## config.mk

```make
export PLATFORM = asap7
export DESIGN_NAME = snake_dir_ctrl
export DESIGN_NICKNAME = d
export VERILOG_FILES = /design/src/rtl/snake_dir_ctrl.sv
export SDC_FILE = /design/constraint.sdc
export NUM_CORES = 1
export LEC_CHECK = 0
export CAP_MARGIN = 20
export CORE_ASPECT_RATIO = 1.2
export CORE_UTILIZATION = 29
export CORNER = TC
export CTS_BUF_LIST = BUFx2_ASAP7_75t_R
export DETAILED_ROUTE_END_ITERATION = 16
export DONT_BUFFER_PORTS = 1
export PLACE_DENSITY = 0.48
export SLEW_MARGIN = 20
export SYNTH_ARGS = -nofsm -noshare
export SYNTH_HDL_FRONTEND = slang
export SYNTH_SLANG_ARGS = --single-unit
```

## constraint.sdc

```tcl
# times in ps, capacitances in fF
create_clock -name sys_clk -period 500 [get_ports sys_clk]
set_input_delay 100 -clock sys_clk [delete_from_list [all_inputs] [get_ports sys_clk]]
set_output_delay 100 -clock sys_clk [all_outputs]
set_load 2 [all_outputs]
```

## src/rtl/snake_dir_ctrl.sv

```systemverilog
// Snake direction/game-flow controller: merges key and IR events into a filtered
// turn queue, applies one turn per game step. Optional SNAKE_TURN_BEEP_EN adds turn_beep.
module snake_dir_ctrl #(
    parameter int         QDEPTH   = 4,
    parameter logic [7:0] IR_UP    = 8'h18,
    parameter logic [7:0] IR_DOWN  = 8'h52,
    parameter logic [7:0] IR_LEFT  = 8'h08,
    parameter logic [7:0] IR_RIGHT = 8'h5A,
    parameter logic [7:0] IR_PAUSE = 8'h1C
) (
    input  logic       sys_clk,
    input  logic       sys_rst,
    input  logic [3:0] key_flag,
    input  logic [3:0] key_value,
    input  logic       ir_data_en,
    input  logic [7:0] ir_data,
    input  logic       step_tick,
    input  logic       game_over,
    output logic [1:0] dir_out,
    output logic       dir_valid,
    output logic       run,
    output logic       paused,
    output logic       restart,
    output logic [3:0] q_cnt,
    output logic       drop,
    output logic       turn_beep
);

    localparam int         AW    = $clog2(QDEPTH);
    localparam logic [3:0] QFULL = 4'(QDEPTH);

    typedef enum logic [1:0] {S_IDLE, S_RUN, S_PAUSE, S_OVER} state_t;

    state_t          r_state, w_state_nxt;
    logic [1:0]      r_dir;
    logic            r_dir_valid, r_run, r_paused, r_restart, r_drop;
    logic [1:0]      r_q [QDEPTH];
    logic [AW-1:0]   r_rd_ptr, r_wr_ptr;
    logic [3:0]      r_cnt;

    logic [3:0]      w_key_ev;
    logic            w_ir_hit, w_ir_pause, w_dir_any, w_multi;
    logic [1:0]      w_ir_dir, w_dir_sel, w_ref, w_head;
    logic [AW-1:0]   w_tail_idx;
    logic            w_full, w_filt_rej;
    logic            w_push, w_pop, w_flush, w_step, w_set_dir, w_drop, w_restart;

    // Key bit order is {up,down,left,right}; a key counts only on a press edge.
    assign w_key_ev   = key_flag & ~key_value;
    assign w_ir_pause = ir_data_en && (ir_data == IR_PAUSE);

    always_comb begin
        w_ir_hit = 1'b0;
        w_ir_dir = 2'b00;
        if (ir_data_en) begin
            if (ir_data == IR_UP) begin
                w_ir_hit = 1'b1; w_ir_dir = 2'b00;
            end else if (ir_data == IR_DOWN) begin
                w_ir_hit = 1'b1; w_ir_dir = 2'b01;
            end else if (ir_data == IR_LEFT) begin
                w_ir_hit = 1'b1; w_ir_dir = 2'b10;
            end else if (ir_data == IR_RIGHT) begin
                w_ir_hit = 1'b1; w_ir_dir = 2'b11;
            end
        end
    end

    always_comb begin
        w_dir_sel = w_ir_dir;
        if      (w_key_ev[3]) w_dir_sel = 2'b00;
        else if (w_key_ev[2]) w_dir_sel = 2'b01;
        else if (w_key_ev[1]) w_dir_sel = 2'b10;
        else if (w_key_ev[0]) w_dir_sel = 2'b11;
    end

    assign w_dir_any = (|w_key_ev) || w_ir_hit;
    // More than one direction source active: more than one key bit, or a key plus IR.
    assign w_multi   = ((w_key_ev & (w_key_ev - 4'd1)) != 4'd0) || ((|w_key_ev) && w_ir_hit);

    // Filter against the pre-pop tail so a same-cycle pop never changes the decision.
    assign w_tail_idx = r_wr_ptr - AW'(1);
    assign w_head     = r_q[r_rd_ptr];
    assign w_ref      = (r_cnt != 4'd0) ? r_q[w_tail_idx] : r_dir;
    assign w_full     = (r_cnt == QFULL);
    assign w_filt_rej = (w_dir_sel == w_ref) || (w_dir_sel == (w_ref ^ 2'b01));

    always_ff @(posedge sys_clk or posedge sys_rst) begin
        if (sys_rst) r_state <= S_IDLE;
        else         r_state <= w_state_nxt;
    end

    always_comb begin
        w_state_nxt = r_state;
        w_push      = 1'b0;
        w_pop       = 1'b0;
        w_flush     = 1'b0;
        w_step      = 1'b0;
        w_set_dir   = 1'b0;
        w_drop      = 1'b0;
        w_restart   = 1'b0;
        case (r_state)
            S_IDLE: begin
                if (w_dir_any) begin
                    w_set_dir   = 1'b1;
                    w_drop      = w_multi;
                    w_state_nxt = S_RUN;
                end else if (w_ir_pause) begin
                    w_state_nxt = S_RUN;
                end
            end
            S_RUN: begin
                if (game_over) begin
                    w_flush     = 1'b1;
                    w_state_nxt = S_OVER;
                end else begin
                    w_step = step_tick;
                    w_pop  = step_tick && (r_cnt != 4'd0);
                    if (w_dir_any) begin
                        if (w_filt_rej || w_full) begin
                            w_drop = 1'b1;
                        end else begin
                            w_push = 1'b1;
                            w_drop = w_multi;
                        end
                    end
                    if (w_ir_pause) w_state_nxt = S_PAUSE;
                end
            end
            S_PAUSE: begin
                if (game_over) begin
                    w_flush     = 1'b1;
                    w_state_nxt = S_OVER;
                end else if (w_ir_pause) begin
                    w_state_nxt = S_RUN;
                end
            end
            S_OVER: begin
                if (w_ir_pause || (|w_key_ev)) begin
                    w_flush     = 1'b1;
                    w_restart   = 1'b1;
                    w_state_nxt = S_IDLE;
                end
            end
            default: w_state_nxt = S_IDLE;
        endcase
    end

    always_ff @(posedge sys_clk or posedge sys_rst) begin
        if (sys_rst) begin
            r_dir       <= 2'b11;
            r_dir_valid <= 1'b0;
            r_run       <= 1'b0;
            r_paused    <= 1'b0;
            r_restart   <= 1'b0;
            r_drop      <= 1'b0;
            r_rd_ptr    <= '0;
            r_wr_ptr    <= '0;
            r_cnt       <= 4'd0;
            for (int i = 0; i < QDEPTH; i++) r_q[i] <= 2'b00;
        end else begin
            r_dir_valid <= w_step;
            r_drop      <= w_drop;
            r_restart   <= w_restart;
            r_run       <= (w_state_nxt == S_RUN);
            r_paused    <= (w_state_nxt == S_PAUSE);

            if (w_restart)      r_dir <= 2'b11;
            else if (w_set_dir) r_dir <= w_dir_sel;
            else if (w_pop)     r_dir <= w_head;

            if (w_flush) begin
                r_rd_ptr <= '0;
                r_wr_ptr <= '0;
                r_cnt    <= 4'd0;
            end else begin
                if (w_push) begin
                    r_q[r_wr_ptr] <= w_dir_sel;
                    r_wr_ptr      <= r_wr_ptr + AW'(1);
                end
                if (w_pop) r_rd_ptr <= r_rd_ptr + AW'(1);
                case ({w_push, w_pop})
                    2'b10:   r_cnt <= r_cnt + 4'd1;
                    2'b01:   r_cnt <= r_cnt - 4'd1;
                    default: r_cnt <= r_cnt;
                endcase
            end
        end
    end

`ifdef SNAKE_TURN_BEEP_EN
    logic r_beep;
    // Only a pop can change the heading on a step; an empty-queue step never beeps.
    always_ff @(posedge sys_clk or posedge sys_rst) begin
        if (sys_rst) r_beep <= 1'b0;
        else         r_beep <= w_pop && (w_head != r_dir);
    end
    assign turn_beep = r_beep;
`else
    assign turn_beep = 1'b0;
`endif

    assign dir_out   = r_dir;
    assign dir_valid = r_dir_valid;
    assign run       = r_run;
    assign paused    = r_paused;
    assign restart   = r_restart;
    assign q_cnt     = r_cnt;
    assign drop      = r_drop;

endmodule

```

==> metrics.md, run 1 <==
| Metric | Value |
|---|---|
| Status | complete, no violations |
| Number of synthesized register bits | 25 |
| Max Cap Violations | 0 |
| Final WS setup | 88.7 ps |
| Worst vdd ir | 0.00144 V |
| TNS Setup | 0 ps |
| Resize count post-CTS | 0 |
| RSZ-0062 raised after global routing | false |
| Synthesized area | 27.4 sq um |
| Synth Area per Inst | 0.129 sq um |
| Pwr dens | 9520 mW/mm^2 |
| Final Max Tran Viols | 0 |
| WP data required | 553 ps |
| Area growth syn-to-layout | 9.69% |
| Layout cell share with drive strength beyond 1 | 22.6% |
| DRT Wirelength | 526 um |
| Synth warn | 1 |
| Largest cells by area after synthesis | DFFASRHQNx1, AO21x1, INVx1 |
| Clock transition at path regs | 41 ps |
| Nets@finish | 253 |
| Max Freq | 2.43 GHz |
| Post-CTS Setup Repair Bufs | 0 |
| Via density | 6.24 |
| Detailed Place HPWL | 429 um |
| # IOs | 33 |
| Leakage | 19.9 nW |
| Largest net degree at the start of global routing | 26 |
| Die H | 12.6 um |
| Util after Layout | 32.4% |
| WP data arrival | 464 ps |
| # hold bufs at CTS | 0 |
| Initial core utilization | 29.6% |
| Sequential element share of the synthesized area | 34.6% |
| First-pass GRT wire length | 842 um |
| CP max FO | 9 |
| Ant diodes | 0 |
| Post-DP Area | 29.8 sq um |
| # setup viols final | 0 |
| Crit Path Category | reg -> reg |
| M4 Routed Length | 46 um |
| Final non-filler cell total | 308 |
| Finished Cell Area | 30.0 sq um |
| Pre-CTS setup slack | 83.0 ps |
| Core ar. | 92.7 sq um |
| Overall Power | 0.286 mW |
| Slew headroom | 31.4% |
| Detailed Route Iter0 Violations | 21 |
| Total track usage | 4.74% |
| Final hold vios | 0 |
| Gp weighted congestion | 0.547 |
| M2 wire length | 183 um |
| M3 wire length | 279 um |
| Port Buffers | 0 |
| Worst setup EP type | register |
| Rows | 39 |
| Worst-skew pair later-pin latency | 50 ps |
| Most frequent cells in the layout | INVx1, DFFASRHQNx1, TIEHIx1, AO21x1, NAND2x1 |
| Gate Count Post-Synth | 213 |
| Root Driver | BUFx2 |
| Tcrit/Tclk final | 82.3% |
| CTS buffer count | 3 |
| Routed Antenna Nets | 0 |
| Slew @ Worst Pin | 219 ps |
| Area leader, netlist | DFFASRHQNx1 |
| Vias in the first global route | 1732 |
| Clock skew | 4.52 ps |
| Grt ovf | 0 |
| Most common cell after layout, fill and taps aside | INVx1 |
| Drt wl/cell | 1.71 um |
| Die area | 137 sq um |
| Tmin final | 411 ps |
| TritonCTS Sinks | 25 |
| Placed insts | 304 |
| Vias | 1922 |
| Share of Yosys cell area claimed by the top area cell type | 34.6% |
| Max H-tree Level | 1 |
| Worst hold margin | 51.8 ps |
| Critical Path Source Type | register |
| Clock buffer depth | 2 |
| Fill cells | 463 |
| Drt pass-1 iters | 4 |
| Hold Crit Class | in -> reg |
| DRC errors left | 0 |
| DIE WIDTH | 10.9 um |
| Unique masters post-synth | 41 |
| CTS tree | built |
logic make-up (layout without fill, tap and decap cells):
kind of cell    after synthesis  count (layout)  synth area share [%]
simple gates                 79              79                  28.1
other cells                   2              26                 0.319
buf+inv                      45              38                  9.10
compound gates               57              57                  24.9
xor+xnor                      3               3                  1.76
fa+ha+maj                     2               2                  1.22
flops                        25              25                  34.6
cells in the mapped netlist, drive strengths merged:
| library cell | count |
|---|---|
| OA21 | 6 |
| OAI22 | 1 |
| XOR2 | 1 |
| AO32 | 1 |
| AOI211 | 2 |
| AOI21 | 9 |
| AO21 | 19 |
| TIEHI | 1 |
| AND2 | 9 |
| NAND2 | 13 |
| OR2 | 3 |
| OAI21 | 3 |
| OR3 | 11 |
| NOR3 | 3 |
| OR4 | 4 |
| AND3 | 13 |
| AO22 | 2 |
| OA31 | 5 |
| DFFASRHQN | 25 |
| FA | 1 |
| OA211 | 8 |
| BUF | 11 |
| XNOR2 | 2 |
| MAJ | 1 |
| AOI221 | 1 |
| TIELO | 1 |
| INV | 34 |
| NOR2 | 11 |
| AND4 | 12 |
per-layer routing:
metal	GRT usage, %	vias up	share of wire (%)
M7	0	-	0
M6	0	0	0
M5	1.73	0	3.0
M4	1.70	15	8.7
M3	10.3	91	53
M2	9.30	1081	35
M1	-	735	-
final cells by class:
cell class	instances	area (sq um)	area share, %
inverters	34	1.53	5.09
well taps	78	2.27	7.57
tie cells	26	1.14	3.78
flip-flops and latches	25	9.48	31.5
multi-input cells	141	15.3	51.0
clock buffers	4	0.292	0.970
sequential cells by signal (all words and copies together) (netlist names):
| register | count |
|---|---|
| dir_out | 2 |
| r_state | 2 |
| run | 1 |
| dir_valid | 1 |
| restart | 1 |
| r_rd_ptr | 2 |
| drop | 1 |
| paused | 1 |
| q_cnt | 4 |
| r_wr_ptr | 2 |
| r_q | 8 |
worst paths after layout:
check,startpoint,endpoint,slack (ps),depth (start not counted)
min in group asynchronous,sys_rst,restart,81,1
min,step_tick,dir_valid,52,1
max,r_wr_ptr[0],q_cnt[2],89,11
max in group asynchronous,sys_rst,dir_out[1],333,1
min reg2reg,r_q[0],r_q[0],56,1
max reg2reg,r_wr_ptr[0],q_cnt[2],89,11
where the power goes:
| group | internal (mW) | leakage, nW | switching [mW] |
|---|---|---|---|
| combinational | 0.0730 | 15.5 | 0.0859 |
| clock | 0.00820 | 0.273 | 0.0175 |
| sequential | 0.0755 | 4.08 | 0.0259 |
| total | 0.157 | 19.9 | 0.129 |
critical path, stage by stage (launching register included):
cell and delay (ps):
DFFASRHQNx1 98, INVx3 31, OA211x2 32, OA31x2 36, AND3x1 39, OA31x2 39, INVx1 14, FAx1 26
INVx1 13, OA31x2 30, AO32x1 32, AO21x1 21
No activity file was read; power rests on OpenSTA's default activity.
==> run 2: changes to the inputs <==
ABC_AREA = 1   (was unset)
clock period = 430 ps   (was 500 ps; I/O delays follow)
==> run 2 against run 1 <==
- sequential share of layout area down 0.63 points
- combinational power grew 36%
- sequential cell count unchanged
- non-clock buffer count up 3
- critical path depth is 4 higher
- worst setup slack got worse by 43 ps
- synthesized area is 1.8% lower
- maximum frequency is 7.1% higher
- synthesized cell count grew 3.3%
- count of clock-buffer cells in the layout down 1
- sequential power is 23% higher
- first-iteration DRC count up 67%
- critical path type unchanged
==> metrics.md, run 2 <==
| Metric | Value |
|---|---|
| Total track usage | 4.68% (-0.060 points) |
| Finished Cell Area | 30.7 sq um (+2.0%) |
| Worst vdd ir | 0.00210 V (+46%) |
| Gp weighted congestion | 0.555 (+1.4%) |
| Number of synthesized register bits | 25 (unchanged) |
| Grt ovf | 0 (unchanged) |
| Root Driver | BUFx2 |
| Area growth syn-to-layout | 14.0% |
| Max H-tree Level | 1 (unchanged) |
| Rows | 38 (-2.6%) |
| TNS Setup | 0 ps (unchanged) |
| Final non-filler cell total | 326 (+5.8%) |
| Most flops, register | r_q |
| Post-synth top flop | DFFASRHQNx1 |
| Detailed Route Iter0 Violations | 35 (+67%) |
| Critical-path cell list | INVx3 > NAND2x1 > NOR2x1 > NOR2x1 > NAND2x1 > AOI21x1 > INVx2 > NAND2x2 > NAND2x2 > OAI21x1 > FAx1 > XNOR2x2 > NAND2x1 > OA21x2 > OAI21x1 |
| Tmin final | 384 ps (-27.4 ps) |
| Area leader, netlist | DFFASRHQNx1 |
| CP most frequent cell | NAND2x1 |
| Clock transition at path regs | 48 ps (+7 ps) |
| DRT Wirelength | 480 um (-8.7%) |
| Resize count post-CTS | 0 (unchanged) |
| Final hold vios | 0 (unchanged) |
| Drt pass-1 iters | 3 (-1) |
| Synth Area per Inst | 0.122 sq um (-4.9%) |
| Share of Yosys cell area claimed by the top area cell type | 35.2% (+0.64 points) |
| Most frequent cells in the layout | INVx1, NOR2x1, AO21x1, DFFASRHQNx1, TIEHIx1 |
| Detailed Place HPWL | 411 um (-4.1%) |
| Worst-skew pair later-pin latency | 53 ps (+3 ps) |
| RSZ-0062 raised after global routing | false |
| Routed Antenna Nets | 0 (unchanged) |
| Status | complete, no violations |
| Leakage | 19.8 nW (-0.14%) |
| Clock buffer depth | 2 (unchanged) |
| Post-synthesis adder-cell area fraction | 0.759% (-0.47 points) |
| TritonCTS Sinks | 25 (unchanged) |
| Vias | 1743 (-9.3%) |
| Unique masters post-synth | 30 (-27%) |
| Slowest Stage Delay on Critical Path | 90 ps (-8 ps) |
| Hold Crit Class | in -> reg |
| Asr flop ratio synth | 100% (unchanged) |
| # setup viols final | 0 (unchanged) |
| Layout cell share with drive strength beyond 1 | 17.2% (-5.4 points) |
| Tcrit/Tclk final | 89.3% (+7.0 points) |
| Placed insts | 322 (+5.9%) |
| Max reg flops | 8 (unchanged) |
| Vias in the first global route | 1743 (+0.64%) |
| Core ar. | 89.8 sq um (-3.2%) |
| Final Max Tran Viols | 0 (unchanged) |
| Complex-gate fraction of the synthesized area | 19.5% (-5.4 points) |
| WP data required | 468 ps (-85 ps) |
| Post-CTS Setup Repair Bufs | 0 (unchanged) |
| Critical-path top delay cell | DFFASRHQNx1 |
| Die H | 12.5 um (-0.77%) |
| Most common library cells after synthesis | INVx1, NOR2x1, AO21x1, DFFASRHQNx1, NAND2x1 |
| # IOs | 33 (unchanged) |
| Sequential element share of the synthesized area | 35.2% (+0.64 points) |
| CTS buffer count | 3 (unchanged) |
| CTS tree | built |
| Count leader, synth | INVx1 |
| Nets@finish | 273 (+7.9%) |
| Most common cell after layout, fill and taps aside | INVx1 |
| Worst hold margin | 29.2 ps (-22.6 ps) |
| Overall Power | 0.372 mW (+30%) |
| Post-DP Area | 30.4 sq um (+2.0%) |
| DRC errors left | 0 (unchanged) |
| Synth warn | 1 (unchanged) |
| WP data arrival | 422 ps (-42 ps) |
| Crit Path Category | reg -> reg |
| Initial core utilization | 30.0% (+0.41 points) |
| Main combinational cell family by area after synthesis | simple AND/OR/NAND/NOR gates |
| Critical Path Source Type | register |
| Clock skew | 6.67 ps (+2.15 ps) |
| Largest net degree at the start of global routing | 16 (-38%) |
| Pwr dens | 12100 mW/mm^2 (+27%) |
| Die area | 135 sq um (-1.5%) |
| Max Freq | 2.60 GHz (+7.1%) |
| # hold bufs at CTS | 0 (unchanged) |
| CP bufs+invs | 2 (-1) |
| Slew @ Worst Pin | 137 ps (-82.2 ps) |
| Port Buffers | 0 (unchanged) |
| Simple-Gate Fraction of Synth Area | 33.4% (+5.3 points) |
| Synthesized area | 26.9 sq um (-1.8%) |
| Ant diodes | 0 (unchanged) |
| Largest cells by area after synthesis | DFFASRHQNx1, NOR2x1, AO21x1 |
| DIE WIDTH | 10.8 um (-0.75%) |
| Xor/xnor share of the synthesized area | 2.49% (+0.74 points) |
| Slew headroom | 57.1% (+26 points) |
| CP max FO | 4 (-5) |
| Worst setup EP type | register |
| Via density | 5.35 (-14%) |
| Gate Count Post-Synth | 220 (+3.3%) |
| Drt wl/cell | 1.47 um (-14%) |
| First-pass GRT wire length | 819 um (-2.7%) |
| Max Cap Violations | 0 (unchanged) |
| Largest delay share family, worst path | simple AND/OR/NAND/NOR gates |
[run 2: worst reg2reg max path, stage by stage, from the launching register on]
cell	delay, ps
DFFASRHQNx1	90
INVx3	17
NAND2x1	24
NOR2x1	19
NOR2x1	15
NAND2x1	11
AOI21x1	19
INVx2	12
NAND2x2	15
NAND2x2	11
OAI21x1	33
FAx1	30
XNOR2x2	37
NAND2x1	9
OA21x2	19
OAI21x1	8
[run 2: cells by family after synthesis]
logic type      count (synthesis)
flops                          25
other cells                     2
simple gates                   91
buf+inv                        47
fa+ha+maj                       1
compound gates                 50
xor+xnor                        4
[run 2: worst paths after layout]
kind                             start          to  slack [ps]  depth (start not counted)
hold / removal               step_tick   dir_valid          29                          1
min in group asynchronous      sys_rst      r_q[5]          41                          1
setup reg to reg           r_wr_ptr[1]    q_cnt[2]          46                         15
setup / recovery           r_wr_ptr[1]    q_cnt[2]          46                         15
max in group asynchronous      sys_rst      r_q[2]         306                          2
hold reg to reg             dir_out[0]  dir_out[0]          59                          1
[run 2: routing by layer]
| metal | wire, um | up-vias | track usage (%) |
|---|---|---|---|
| M5 | 16 | 0 | 1.59 |
| M2 | 183 | 953 | 10.2 |
| M7 | 0 | - | 0 |
| M3 | 241 | 58 | 9.38 |
| M4 | 38 | 16 | 1.66 |
| M6 | 0 | 0 | 0 |
| M1 | - | 716 | - |
[run 2: final cells by class]
class                           count  area [sq um]
Fill cell                         482          59.1
Multi-Input combinational cell    146          15.1
Sequential cell                    25          9.48
Tap cell                           76          2.22
Inverter                           46          2.16
Tie cell                           26          1.14
Timing Repair Buffer                3         0.262
Clock buffer                        3         0.219
Clock inverter                      1        0.0875
[run 2: where the power goes]
group          total (mW)  internal, mW  switching, mW
Combinational       0.217        0.0867          0.130
Clock              0.0314       0.00848         0.0229
Sequential          0.124        0.0970         0.0267
Total               0.372         0.192          0.179
[run 2: per-stage QoR]
stage               setup slack (ps)  util [%]
floorplan                       52.7         -
global placement                48.2      33.8
detailed placement              45.0      33.8
CTS                             45.7      34.2
global route                    32.6      34.2
finish                          46.1      34.2
==> run 3: changes to the inputs <==
CORE_MARGIN = 2   (was unset)
PLACE_DENSITY = 0.5   (was 0.48)
==> run 3 against run 2 <==
- sequential share of layout area is 0.088 points higher
- hold slack worse by 1.0 ps
- total power is 0.41% lower
- highest routed layer unchanged
- largest cell class unchanged
- die area is 37% higher
- register-to-register slack better by 3 ps
- global-route usage is 1.1 points lower
- clock skew is 1.7 ps lower
- via count is 0.52% lower
- maximum frequency is 0.71% higher
==> metrics.md, run 3 (synthesis gave the netlist of run 2 again) <==
| Metric | Value |
|---|---|
| Worst vdd ir | 0.00189 V (-10%) |
| Area growth syn-to-layout | 13.7% |
| Max H-tree Level | 1 (unchanged) |
| Drt pass-1 iters | 3 (unchanged) |
| DRC errors left | 0 (unchanged) |
| Largest net degree at the start of global routing | 16 (unchanged) |
| Detailed Route Iter0 Violations | 25 (-29%) |
| Gp weighted congestion | 0.557 (+0.38%) |
| Clock transition at path regs | 46 ps (-2 ps) |
| Crit Path Category | reg -> reg |
| Clock buffer depth | 2 (unchanged) |
| Top layer in use | M5 |
| Internal Power | 0.191 mW (-0.65%) |
| CP most frequent cell | NAND2x1 |
| Placed insts | 321 (-0.31%) |
| Final non-filler cell total | 325 (-0.31%) |
| Post-CTS Setup Repair Bufs | 0 (unchanged) |
| Max Cap Violations | 0 (unchanged) |
| Port Buffers | 0 (unchanged) |
| RSZ-0062 raised after global routing | false |
| Hold Crit Class | in -> reg |
| Worst setup EP type | register |
| Clock Power Share | 8.5% (about the same) |
| Most common cell after layout, fill and taps aside | INVx1 |
| Die area | 186 sq um (+37%) |
| # IOs | 33 (unchanged) |
| CP bufs+invs | 2 (unchanged) |
| CTS buffer count | 3 (unchanged) |
| Tmin final | 381 ps (-2.71 ps) |
| Worst-skew pair later-pin latency | 53 ps (about the same) |
| Vias in the first global route | 1798 (+3.2%) |
| Layout cell share with drive strength beyond 1 | 16.9% (-0.33 points) |
| WP data required | 468 ps (about the same) |
| Final WS setup | 48.8 ps (+2.71 ps) |
| M2 wire length | 185 um (+1.1%) |
| Most frequent cells in the layout | INVx1, NOR2x1, AO21x1, DFFASRHQNx1, TIEHIx1 |
| Clock skew | 4.94 ps (-1.72 ps) |
| Detailed Place HPWL | 440 um (+7.1%) |
| Gate power share | 57.7% (-0.6 points) |
| Slowest Stage Delay on Critical Path | 89 ps (about the same) |
| Via density | 5.34 (-0.21%) |
| Vias | 1734 (-0.52%) |
| # hold bufs at CTS | 0 (unchanged) |
| CP max FO | 4 (unchanged) |
| Tcrit/Tclk final | 88.6% (-0.63 points) |
| Worst hold margin | 28.2 ps (-1.02 ps) |
| Pwr dens | 12100 mW/mm^2 (-0.13%) |
| Final hold vios | 0 (unchanged) |
| Leakage | 19.7 nW (-0.88%) |
| Fill cells | 484 (+0.41%) |
| Largest delay share family, worst path | simple AND/OR/NAND/NOR gates |
| Total track usage | 3.56% (-1.1 points) |
| Util after Layout | 34.3% (+0.11 points) |
| Critical-path top delay cell | DFFASRHQNx1 |
| Critical Path Source Type | register |
| Max Freq | 2.62 GHz (+0.71%) |
| Rows | 38 (unchanged) |
| # setup viols final | 0 (unchanged) |
| TNS Setup | 0 ps (unchanged) |
| Drt wl/cell | 1.57 um (+6.8%) |
| Critical-path cell list | INVx3 > NAND2x1 > NOR2x1 > NOR2x1 > NAND2x1 > AOI21x1 > INVx2 > NAND2x2 > NAND2x2 > OAI21x1 > FAx1 > XNOR2x2 > NAND2x1 > OA21x2 > OAI21x1 |
| Core ar. | 89.2 sq um (-0.62%) |
| Post-DP Area | 30.3 sq um (-0.29%) |
| TritonCTS Sinks | 25 (unchanged) |
| First-pass GRT wire length | 849 um (+3.7%) |
| M4 Routed Length | 50 um (+32%) |
| Initial core utilization | 30.2% (+0.19 points) |
| CTS tree | built |
| Routed Antenna Nets | 0 (unchanged) |
| M3 wire length | 252 um (+4.6%) |
| Pre-CTS setup slack | 45.7 ps (+0.691 ps) |
| Root Driver | BUFx2 |
| Switch Pwr | 0.179 mW (-0.15%) |
| Ant diodes | 0 (unchanged) |
| Slew headroom | 56.6% (-0.49 points) |
| Status | complete, no violations |
| Slew @ Worst Pin | 139 ps (+1.57 ps) |
| Net Sw Frac | 48.4% (+0.12 points) |
| Resize count post-CTS | 0 (unchanged) |
| Nets@finish | 272 (-0.37%) |
| Final Max Tran Viols | 0 (unchanged) |
| Max reg flops | 8 (unchanged) |
| Overall Power | 0.370 mW (-0.41%) |
| Most flops, register | r_q |
| Finished Cell Area | 30.6 sq um (-0.29%) |
| DRT Wirelength | 511 um (+6.5%) |
| Reg2reg setup slack | 49 ps (+3 ps) |
| Grt ovf | 0 (unchanged) |
| Sequential power share | 33.7% (+0.4 points) |
| Die H | 14.5 um (+16%) |
| WP data arrival | 419 ps (-3 ps) |
| DIE WIDTH | 12.8 um (+19%) |
==> run 3: area by class of cell <==
class	count	area, sq um	share of cell area, %
tap	76	2.22	7.25
timing repair buffer	2	0.175	0.572
clock buffer	3	0.219	0.715
clock inverter	1	0.0875	0.286
tie	26	1.14	3.72
inverter	46	2.16	7.06
sequential	25	9.48	31.0
multi-input combinational	146	15.1	49.4
==> run 3: worst paths after layout <==
| check | depth (start not counted) | endpoint | startpoint |
|---|---|---|---|
| worst max-delay path | 15 | q_cnt[2] | r_wr_ptr[1] |
| worst min-delay path | 1 | dir_valid | step_tick |
| worst max register to register | 15 | q_cnt[2] | r_wr_ptr[1] |
| worst min register to register | 1 | dir_out[0] | dir_out[0] |
| max in group asynchronous | 2 | q_cnt[0] | sys_rst |
| min in group asynchronous | 1 | dir_valid | sys_rst |
==> run 3: power by group through the flow <==
stage          combinational, mW  sequential [mW]  clock [mW]
6_report                   0.214            0.125      0.0316
5_1_grt                    0.228            0.128      0.0351
4_1_cts                    0.217            0.126      0.0327
3_5_place_dp               0.217            0.128           0
3_3_place_gp               0.217            0.128           0
2_1_floorplan              0.198            0.124           0
==> run 3: per-layer routing <==
metal  up-vias  global-route usage, %
M1         716                      -
M2         938                   6.63
M3          60                   7.40
M4          20                   1.72
M5           0                   1.61
M6           0                      0
M7           -                      0
